## src/rtl/time_pkg.sv

```systemverilog
// Shared constants and BCD helper functions for the time counter.
// Packed multi-field values hold up to MAX_FIELDS 8-bit fields, field 0 in the low byte.
package time_pkg;

    localparam int BCD_W           = 4;
    localparam int FIELD_W         = 8;
    localparam logic [7:0] SEC_MAX = 8'h59;
    localparam int MAX_FIELDS      = 8;

    // True when both digits are decimal and the field does not exceed max_value.
    function automatic logic bcd_field_valid(input logic [FIELD_W-1:0] value,
                                             input logic [FIELD_W-1:0] max_value);
        return (value[BCD_W-1:0] <= 4'd9) && (value[FIELD_W-1:BCD_W] <= 4'd9) &&
               (value <= max_value);
    endfunction

    // All-max pattern: top field at top, every lower field at SEC_MAX, unused bytes zero.
    function automatic logic [FIELD_W*MAX_FIELDS-1:0] bcd_all_max(input int fields,
                                                                  input logic [FIELD_W-1:0] top);
        logic [FIELD_W*MAX_FIELDS-1:0] result;
        result = {(FIELD_W*MAX_FIELDS){1'b0}};
        for (int i = 0; i < MAX_FIELDS; i++) begin
            if (i < fields - 1) begin
                result[FIELD_W*i +: FIELD_W] = SEC_MAX;
            end else if (i == fields - 1) begin
                result[FIELD_W*i +: FIELD_W] = top;
            end else begin
                result[FIELD_W*i +: FIELD_W] = 8'h00;
            end
        end
        return result;
    endfunction

endpackage

```

## src/rtl/bcd_field.sv

```systemverilog
// One two-digit BCD field: next value for an increment or decrement plus the
// carry/borrow that ripples into the next more significant field.
module bcd_field
    import time_pkg::*;
#(
    parameter logic [7:0] MAX = 8'h59
) (
    input  logic [7:0] value,
    input  logic       inc,
    input  logic       dec,
    output logic [7:0] next_value,
    output logic       carry,
    output logic       borrow
);

    // Next-value arithmetic for one BCD field.
    always_comb begin
        next_value = value;
        carry      = 1'b0;
        borrow     = 1'b0;
        if (inc) begin
            if (value == MAX) begin
                next_value = 8'h00;
                carry      = 1'b1;
            end else if (value[3:0] == 4'h9) begin
                next_value = {value[7:4] + 4'h1, 4'h0};
            end else begin
                next_value = {value[7:4], value[3:0] + 4'h1};
            end
        end else if (dec) begin
            if (value == 8'h00) begin
                next_value = MAX;
                borrow     = 1'b1;
            end else if (value[3:0] == 4'h0) begin
                next_value = {value[7:4] - 4'h1, 4'h9};
            end else begin
                next_value = {value[7:4], value[3:0] - 4'h1};
            end
        end else begin
            next_value = value;
        end
    end

endmodule

```

## src/rtl/bcd_time_counter.sv

```systemverilog
// Multi-field BCD up/down time counter with validated load, roll-over pulse
// and a change-qualified alarm pulse.
module bcd_time_counter
    import time_pkg::*;
#(
    parameter int         FIELDS  = 2,
    parameter logic [7:0] TOP_MAX = 8'h59,
    localparam int        W       = 8 * FIELDS
) (
    input  logic         clk,
    input  logic         reset,
    input  logic         run,
    input  logic         tick,
    input  logic         dir,
    input  logic         load,
    input  logic [W-1:0] load_value,
    input  logic         alarm_en,
    input  logic [W-1:0] alarm_time,
    output logic [W-1:0] count,
    output logic         wrap,
    output logic         alarm_hit,
    output logic         load_err
);

    localparam logic [FIELD_W*MAX_FIELDS-1:0] ALL_MAX_WIDE = bcd_all_max(FIELDS, TOP_MAX);
    localparam logic [W-1:0] ALL_MAX = ALL_MAX_WIDE[W-1:0];

    logic [W-1:0]      count_r;
    logic [W-1:0]      count_prev_r;
    logic              wrap_r;
    logic              alarm_hit_r;
    logic              load_err_r;
    logic [W-1:0]      step_value_s;
    logic [FIELDS-1:0] inc_s;
    logic [FIELDS-1:0] dec_s;
    logic [FIELDS-1:0] carry_s;
    logic [FIELDS-1:0] borrow_s;
    logic              step_s;
    logic              load_ok_s;

    assign step_s   = run & tick;
    assign inc_s[0] = step_s & ~dir;
    assign dec_s[0] = step_s & dir;

    for (genvar i = 0; i < FIELDS; i++) begin : g_field
        if (i > 0) begin : g_chain
            assign inc_s[i] = carry_s[i-1];
            assign dec_s[i] = borrow_s[i-1];
        end
        bcd_field #(
            .MAX ((i == FIELDS - 1) ? TOP_MAX : SEC_MAX)
        ) u_field (
            .value      (count_r[8*i +: 8]),
            .inc        (inc_s[i]),
            .dec        (dec_s[i]),
            .next_value (step_value_s[8*i +: 8]),
            .carry      (carry_s[i]),
            .borrow     (borrow_s[i])
        );
    end

    // Load validation: every field must be BCD and within its own maximum.
    always_comb begin
        load_ok_s = 1'b1;
        for (int i = 0; i < FIELDS; i++) begin
            if (!bcd_field_valid(load_value[8*i +: 8], (i == FIELDS - 1) ? TOP_MAX : SEC_MAX)) begin
                load_ok_s = 1'b0;
            end else begin
                load_ok_s = load_ok_s;
            end
        end
    end

    // Count register, one-cycle pulses and alarm change-detect history.
    always_ff @(posedge clk) begin
        if (reset) begin
            count_r      <= {W{1'b0}};
            count_prev_r <= {W{1'b0}};
            wrap_r       <= 1'b0;
            alarm_hit_r  <= 1'b0;
            load_err_r   <= 1'b0;
        end else begin
            wrap_r     <= 1'b0;
            load_err_r <= 1'b0;
            if (load) begin
                if (load_ok_s) begin
                    count_r <= load_value;
                end else begin
                    load_err_r <= 1'b1;
                end
            end else if (step_s) begin
                if (carry_s[FIELDS-1]) begin
                    count_r <= {W{1'b0}};
                    wrap_r  <= 1'b1;
                end else if (borrow_s[FIELDS-1]) begin
                    count_r <= ALL_MAX;
                    wrap_r  <= 1'b1;
                end else begin
                    count_r <= step_value_s;
                end
            end else begin
                count_r <= count_r;
            end
            // Only a fresh change into the alarm value fires, so holding or enabling late does not.
            count_prev_r <= count_r;
            alarm_hit_r  <= alarm_en && (count_r == alarm_time) && (count_r != count_prev_r);
        end
    end

    assign count     = count_r;
    assign wrap      = wrap_r;
    assign alarm_hit = alarm_hit_r;
    assign load_err  = load_err_r;

endmodule

```

## config.mk

```make
export PLATFORM = ihp-sg13g2
export DESIGN_NAME = bcd_time_counter
export DESIGN_NICKNAME = d
export VERILOG_FILES = /design/src/rtl/time_pkg.sv /design/src/rtl/bcd_field.sv /design/src/rtl/bcd_time_counter.sv
export SDC_FILE = /design/constraint.sdc
export NUM_CORES = 1
export LEC_CHECK = 0
export ABC_CLOCK_PERIOD_IN_PS = 1300
export BUFFER_PORTS_ARGS = -buffer_cell sg13g2_buf_4
export CAP_MARGIN = 30
export CORE_UTILIZATION = 40
export CTS_BUF_LIST = sg13g2_buf_4 sg13g2_buf_8
export CTS_CLUSTER_DIAMETER = 30
export DETAILED_ROUTE_END_ITERATION = 8
export SYNTH_ARGS = -nofsm -noshare
export SYNTH_HDL_FRONTEND = slang
export SYNTH_SLANG_ARGS = --single-unit
export TNS_END_PERCENT = 20
```

## constraint.sdc

```tcl
create_clock -name clk -period 1.3 [get_ports clk]
set_input_delay 0.065 -clock clk [delete_from_list [all_inputs] [get_ports clk]]
set_output_delay 0.065 -clock clk [all_outputs]
set_load 0.01 [all_outputs]
```

Yosys cells after proc, flatten, opt, wreduce, memory -nomap -nowiden
Cells that the tools add are included.
{ "totals": {"output_inout_bits": 19, "reg_bits": 35, "input_bits": 39, "wordCells": 90} }
{ "op_classes": {"n_bitwise": 6, "reduce_logical": 21, "addsub": 8, "eq_ne": 9, "magnitude_cmp": 6, "muxes": 32} }
{ "ops": {"columns": ["operator", "count"], "rows": [
  ["two-way mux 8 bit", 12],
  ["two-way mux 16 bit", 5],
  ["adder 4 x 1 -> 4 bit (second input constant)", 4],
  ["== test 16 bit", 1],
  ["== test 8 x 7 -> 1 bit (second input constant)", 2],
  ["less-or-equal comparator 4 bit (second input constant)", 4],
  ["less-or-equal comparator 8 x 7 -> 1 bit (second input constant)", 2],
  ["zero test 8 bit", 2],
  ["inequality test 16 bit", 1],
  ["subtractor 4 x 1 -> 4 bit (second input constant)", 4],
  ["two-way mux 1 bit", 15],
  ["nonzero test 6 bit", 2],
  ["AND reduction 5 bit", 2],
  ["nonzero test 5 bit", 2],
  ["== test 4 bit (second input constant)", 2],
  ["zero test 4 bit", 2],
  ["logical AND 1 bit", 6],
  ["inequality test 6 x 2 -> 1 bit (second input constant)", 1],
  ["inequality test 6 x 4 -> 1 bit (second input constant)", 1],
  ["AND reduction 3 bit", 2],
  ["bitwise AND 1 bit", 3],
  ["NOT 1 bit", 3],
  ["OR reduction 3 bit", 1],
  ["inequality test 2 x 1 -> 1 bit (second input constant)", 1],
  ["2 further kinds", 2]
]} }

Logic depth before layout (Yosys ltp)
Gate-level depths: netlist (run 1).
{ "depth": {"depth_word": 10, "ltp_mapped": 8, "depth_no_buf": 6} }

Modules after synthesis
From an unflattened synthesis (run 1), not the netlist that was laid out.
{ "unflattened": {"hier_cells": 321, "hier_area_um2": 4749.7} }
{ "by_module_without_submodules": {"columns": ["module", "cells_per_inst", "instances", "area_each_um2"], "rows": [
  ["bcd_time_counter", 197, 1, 3476.1],
  ["bcd_field", 62, 2, 636.8]
]} }

Least setup slack after synthesis (run 1)
OpenSTA, ideal clock, no wires.
{ "synth_timing": {"path_type": "reg2reg", "from": "reg count_r[2], in the netlist count[2]", "to": "reg count_r[4], in the netlist count[4]", "path_stages_with_launch": 9, "setup_slack_ps": 10, "t_arrival_ps": 1150, "required_ps": 1160, "path_cell_list": "dfrbpq_1 -> buf_16 -> nor4_2 -> and2_1 -> buf_8 -> nor2_2 -> a22oi_1 -> o21ai_1 -> a221oi_1"} }
{ "synth_between": {"elab_chain_cells": 10} }
{ "synth_rtl": {"columns": ["element", "line", "source"], "rows": [
  ["start: declaration", "bcd_time_counter.sv:28", "logic [W-1:0] count_r;"],
  ["start signal: assignment", "bcd_time_counter.sv:77", "count_r <= {W{1'b0}};"],
  ["start signal: assignment", "bcd_time_counter.sv:87", "count_r <= load_value;"],
  ["start signal: assignment", "bcd_time_counter.sv:93", "count_r <= {W{1'b0}};"],
  ["zero test 8 bit", "bcd_field.sv:31", "if (value == 8'h00) begin"],
  ["two-way mux 1 bit", "bcd_field.sv:31", null],
  ["two-way mux 1 bit", "bcd_field.sv:30", "end else if (dec) begin"],
  ["two-way mux 1 bit", "bcd_field.sv:21", "if (inc) begin"],
  ["two-way mux 1 bit", "bcd_field.sv:30", null],
  ["two-way mux 1 bit", "bcd_field.sv:21", null],
  ["two-way mux 16 bit", "bcd_time_counter.sv:95", "end else if (borrow_s[FIELDS-1]) begin"],
  ["two-way mux 16 bit", "bcd_time_counter.sv:92", "if (carry_s[FIELDS-1]) begin"],
  ["two-way mux 16 bit", "bcd_time_counter.sv:91", "end else if (step_s) begin"],
  ["two-way mux 16 bit", "bcd_time_counter.sv:85", "if (load) begin"]
]} }
Parallel ways exist; a longest one is shown, timed or not. The select of a mux whose other input is x is not followed.
A chain may end at the register's enable or synchronous reset.

Worst setup path after layout (run 1)
{ "layout_timing": {"from": "reg count_r[2], in the netlist count[2]", "to": "reg count_r[14], in the netlist count[14]"} }
Same word-level chain as after synthesis.

==> results of run 1 <==
[routing by layer]
| layer | track usage (%) | share of wire [%] | up-vias |
|---|---|---|---|
| Metal1 | - | - | 1469 |
| Metal2 | 19.0 | 49 | 1280 |
| Metal3 | 13.0 | 48 | 71 |
| Metal4 | 0 | 2.8 | 3 |
| Metal5 | 0 | 0.24 | - |
[cells by family (layout without fill, tap and decap cells)]
kind of cell | after synthesis | after routing | share of synthesized area [%]
AND/OR/NAND/NOR | 138 | 138 | 26.2
other | 1 | 35 | 0.146
multiplexers | 9 | 9 | 3.30
XOR/XNOR | 40 | 40 | 11.7
flip-flops | 35 | 35 | 34.6
AO/OA/AOI/OAI | 70 | 70 | 14.9
buffers and inverters | 47 | 162 | 9.15
[state kept, by name, summed over array words and instances (netlist names)]
signal / flops
load_err: 1
alarm_hit: 1
count_prev_r: 16
count: 16
wrap: 1
[cell usage in the layout (no fill, tap or decap), types with 3 or more instances in the layout]
cell	n
nand3_1	5
or2_1	3
nor4_2	6
nand2_1	15
nor2b_1	11
xnor2_1	9
tiehi	35
and2_1	9
buf_1	67
or4_1	3
a22oi_1	6
nand3b_1	5
mux2_1	8
dfrbpq_2	4
and2_2	3
nand4_1	7
buf_4	69
buf_2	4
a221oi_1	14
a21oi_1	19
nor4_1	10
nor2_1	27
nand2b_1	9
dfrbpq_1	31
nor3_1	10
nor3_2	3
inv_1	21
a21o_1	4
xor2_1	31
o21ai_1	26
[what timing repair did]
action,4_1_cts,5_1_grt
setup buffers,2,6
setup endpoints to repair,7,16
resized for setup,5,19
pin swaps,2,15
[through the flow]
step | cell area (sq um) | setup TNS [ps] | power [W] | setup slack [ps] | std cells
2_1_floorplan | 5200 | 0 | 0.00182 | 9.64 | 374
3_3_place_gp | 6190 | 0 | 0.00199 | 12.4 | 467
3_5_place_dp | 6190 | -50.9 | 0.00199 | -50.2 | 467
4_1_cts | 6380 | 0 | 0.00255 | 0.966 | 483
5_1_grt | 6510 | -464 | 0.00267 | -90.0 | 489
6_report | 6510 | -4.68 | 0.00255 | -4.68 | 489
[worst min-delay path: cells and delay by family]
| kind | cells | cell delay, ps |
|---|---|---|
| compound gates | 1 | 60 |
| buf+inv | 1 | 60 |
| simple gates | 1 | 40 |
[final cells by class]
class,instances,area (sq um)
clock buffers,9,131
clock inverters,5,27.2
fillers,731,5650
inverters,16,87.1
multi-input cells,257,2870
flip-flops and latches,35,1720
tie cells,35,254
repair buffers,132,1420
[power breakdown]
part,total [W],switching (W),internal (W)
Combinational,0.000480,0.000240,0.000240
Clock,0.000552,0.000286,0.000265
Sequential,0.00152,0.0000213,0.00150
Total,0.00255,0.000547,0.00200
[worst max-delay path by stage]
stage                  start         to
floorplan           count[2]   count[4]
finish              count[2]  count[14]
CTS                 count[0]  count[13]
detailed placement  count[1]  count[13]
global route        count[2]  count[14]
global placement    count[1]  count[13]
==> impl_metrics.toml, run 1 <==
[routing]
vias = 2823
post_drt_wl_per_cell_um = 24.2
first_iter_violations = 132
dr_wl_metal4_um = 336
dr_wl_metal3_um = 5630
drtAntennaViolNets = 0
wl_metal2_um = 5850
avgViaCountPerCell = 5.77
drt-total-wl_um = 11800
drc = 0
drt-pass1-iter-count = 4

[grt]
grt_max_degree = 9
grt_use_total_pct = 7.82
gr-total-overflow = 0
antenna_found_initial = 0
grt_pass1_wl_um = 18800
grt_pass1_vias = 2872

[synth]
yosysTopAreaCell = "dfrbpq_1"
ys_seq_area_share_pct = 34.6
yosys-top-cells-count = "dfrbpq_1 (35), xor2_1 (31), nor2_1 (28), o21ai_1 (26), a21oi_1 (20)"
syn-cell-area_sq_um = 4960
yosysMostFrequentCell = "dfrbpq_1"
synth_area_leaders = "dfrbpq_1 (35%), xor2_1 (9.1%), o21ai_1 (4.8%)"
netlist_instances = 340
synth_ff_type = "dfrbpq_1"
synth.distinct_cells = 34
synth_top_area_share_pct = 34.6
yosysWarnings = 1
yosys_register_bits = 35
avgSynthCellArea_sq_um = 14.6

[worst_setup_path]
regToRegStartpoint = "count[2]"
cp_top_family = "compound AO/OA/AOI/OAI gates"
critPathBufInv = 1
slowest_delay_ps = 230
reg2reg_depth = 7
cp_cell_sequence = "nand2b_1 -> or3_2 -> o21ai_1 -> buf_1 -> nand2_1 -> a221oi_1 -> a21oi_1"
start_kind = "flip-flop"
path_depth = 7
regToRegEndpoint = "count[14]"
cp.arrival_ps = 1410
crit_type = "reg -> reg"
cp_max_fo = 5
slowest_stage = "or3_2"
rrSetupSlack_ps = -5
cp.required_ps = 1410
endpoint_kind = "flip-flop"

[sta]
hold_viol = 0
fin_ws_ps = -4.68
rsz0062_at_grt = "true"
slew_headroom_pct = 90.0
worst_clock_skew_ps = 6.98
timing.final.crit_period_ps = 1300
maxSlewViolCount = 0
hold_ws_ps = 23.3
timing.fmax_mhz = 766
drv_fanout = 0
period_share_pct = 100
finalSetupViolCount = 1
worst_pin_slew_ps = 252

[placement]
dp_hpwl_um = 9850
place.port_buffers = 57
place.gp.congestion = 0.529

[floorplanning]
core_area_sq_um = 12200
die_w_um = 146
rows = 29
die_area_sq_um = 21400
n_tap_cell = 0
io_pins = 58
dieHeight_um = 146
start_util_pct = 40.8

[power_and_ir_drop]
powerDensity_nw_per_um2 = 392
p_leak_nw = 381
vdd_ir_drop_max_mv = 5.90

[finish]
area_growth_pct = 31.3
finalNetCount = 525
postLayoutCoreUtil_pct = 53.5
layout-drive-gt1-share_pct = 20.7
diodes = 0

[clock_tree]
cts.sinks = 35
hold_buffers = 0
htree_levels = 3
clock-root-buffer = "buf_4"
clk_path_buf_depth = 2
worst_setup_hold_path_clk_slew_ps = 50
clkLatencyLatePin_ps = 230
cts_buffers = 9
cts_tree = "done"

[hold_path]
hold_depth = 3
hold_class = "in -> reg"
holdPathEnd = "count[0]"
worstHoldStart = "load_value[0]"

[run]
max-cap-violations = 0

[run_status]
status = "finished with violations"
failed_checks = "setup timing"
(Power assumes the default switching activity.)
==> run 2: changes to the inputs <==
--- a/config.mk
+++ b/config.mk
@@ -12,6 +12,7 @@
 export CTS_BUF_LIST = sg13g2_buf_4 sg13g2_buf_8
 export CTS_CLUSTER_DIAMETER = 30
 export DETAILED_ROUTE_END_ITERATION = 8
+export SKIP_LAST_GASP = 1
 export SYNTH_ARGS = -nofsm -noshare
 export SYNTH_HDL_FRONTEND = slang
 export SYNTH_SLANG_ARGS = --single-unit
==> run 2 against run 1 <==
Net effect:
- the flow still finishes with violations (setup timing)
- first-iteration DRC count rose by 20%
- sequential power about the same
- routed wire length about the same
- sequential cell count unchanged
- global-route usage unchanged
- final cell count unchanged
- clock skew about the same
- setup slack worse by 31 ps
==> impl_metrics.toml, run 2 (synthesized netlist as in run 1, its figures left out) <==
[sta]
worst_clock_skew_ps = 7.24
drv_fanout = 0
rsz0062_at_grt = "true"
timing.fmax_mhz = 749
hold_viol = 0
fin_ws_ps = -35.4
timing.final.crit_period_ps = 1340
slew_headroom_pct = 90.0
finalSetupViolCount = 2
period_share_pct = 103
worst_pin_slew_ps = 252
maxSlewViolCount = 0

[clock_tree]
clock-root-buffer = "buf_4"
htree_levels = 3
clk_path_buf_depth = 2
cts_buffers = 9
worst_setup_hold_path_clk_slew_ps = 50
cts.sinks = 35
clkLatencyLatePin_ps = 230
hold_buffers = 0
cts_tree = "done"

[power_and_ir_drop]
p_leak_nw = 381
powerDensity_nw_per_um2 = 393
vdd_ir_drop_max_mv = 5.90

[floorplanning]
rows = 29
dieHeight_um = 146
die_w_um = 146
n_tap_cell = 0
core_area_sq_um = 12200
start_util_pct = 40.8
io_pins = 58
die_area_sq_um = 21400

[routing]
drt-pass1-iter-count = 4
dr_wl_metal4_um = 273
vias = 2827
wl_metal2_um = 5890
dr_wl_metal3_um = 5680
drtAntennaViolNets = 0
post_drt_wl_per_cell_um = 24.2
avgViaCountPerCell = 5.78
drt-total-wl_um = 11800
drc = 0
first_iter_violations = 159

[worst_setup_path]
critPathBufInv = 1
cp_max_fo = 5
endpoint_kind = "flip-flop"
slowest_stage = "or3_2"
cp.arrival_ps = 1450
crit_type = "reg -> reg"
start_kind = "flip-flop"
cp_cell_sequence = "nand2b_1 -> or3_2 -> o21ai_1 -> buf_1 -> nand2_1 -> a221oi_1 -> a21oi_1"
cp_top_family = "simple AND/OR/NAND/NOR gates"
cp.required_ps = 1410
slowest_delay_ps = 250

[finish]
seq_area_sq_um = 1720
multi_input_area_sq_um = 2860
layout-drive-gt1-share_pct = 19.6
finalNetCount = 525
layout_commonest_cell = "buf_4"
fill_cells = 731
area_growth_pct = 31.1
final_area_sq_um = 6500
diodes = 0
final_cells = 489
final_cell_mix = "buf_4 (69), buf_1 (67), tiehi (35), xor2_1 (31), dfrbpq_1 (31)"

[grt]
grt_pass1_vias = 2872
grt_max_degree = 9
grt_use_total_pct = 7.82
antenna_found_initial = 0
gr-total-overflow = 0
grt_pass1_wl_um = 18800

[placement]
place_ws_ps = -50.2
dp_hpwl_um = 9850
placedCellCount = 467
place.port_buffers = 57
placed_area_sq_um = 6190
place.gp.congestion = 0.529

[run_status]
failed_checks = "setup timing"
status = "finished with violations"

[run]
max-cap-violations = 0

[hold_path]
hold_class = "in -> reg"
-- run 2: per-layer routing --
layer   vias up  part of all wire (%)  global-route usage, %
Metal1     1469                     -                      -
Metal2     1295                    50                   19.0
Metal3       61                    48                   13.0
Metal4        2                   2.3                      0
Metal5        -                0.0084                      0
-- run 2: worst paths after layout --
check	startpoint	end	slack [ps]	cells after the start
setup / recovery	count[2]	count[14]	-40	7
hold reg to reg	count[8]	count[8]	410	2
setup reg to reg	count[2]	count[14]	-40	7
hold / removal	load_value[0]	count[0]	20	3
-- run 2: metrics by stage --
stage          hold slack [ps]  power, W  utilization [%]  setup TNS (ps)
2_1_floorplan              183   0.00182                -               0
3_3_place_gp               257   0.00199             50.9               0
3_5_place_dp               259   0.00199             50.9           -50.9
4_1_cts                   15.5   0.00255             52.5          -0.230
5_1_grt                   1.73   0.00267             53.4            -661
6_report                  23.8   0.00255             53.4           -37.2
-- run 2: power breakdown --
group | switching, W | internal [W] | total (W)
Combinational | 0.000240 | 0.000239 | 0.000478
Clock | 0.000286 | 0.000266 | 0.000552
Sequential | 0.0000215 | 0.00150 | 0.00152
-- run 2: what timing repair did --
item | in CTS | in global routing
setup endpoints to repair | 7 | 16
resized for setup | 4 | 15
gates cloned | 0 | 0
pin swaps | 2 | 8
setup buffers | 2 | 6
-- run 2: final cells by class --
class,instances,share of cell area (%)
Multi-Input combinational cell,257,44.0
Sequential cell,35,26.5
Timing Repair Buffer,132,21.8
Tie cell,35,3.91
Clock buffer,9,2.01
Inverter,16,1.34
Clock inverter,5,0.419
-- run 2: worst register-to-register path, stage delays in order, from the launching register on --
cell      delay (ps)
dfrbpq_1         220
nand2b_1         140
or3_2            250
o21ai_1          170
buf_1            120
nand2_1           60
a221oi_1         160
a21oi_1           90
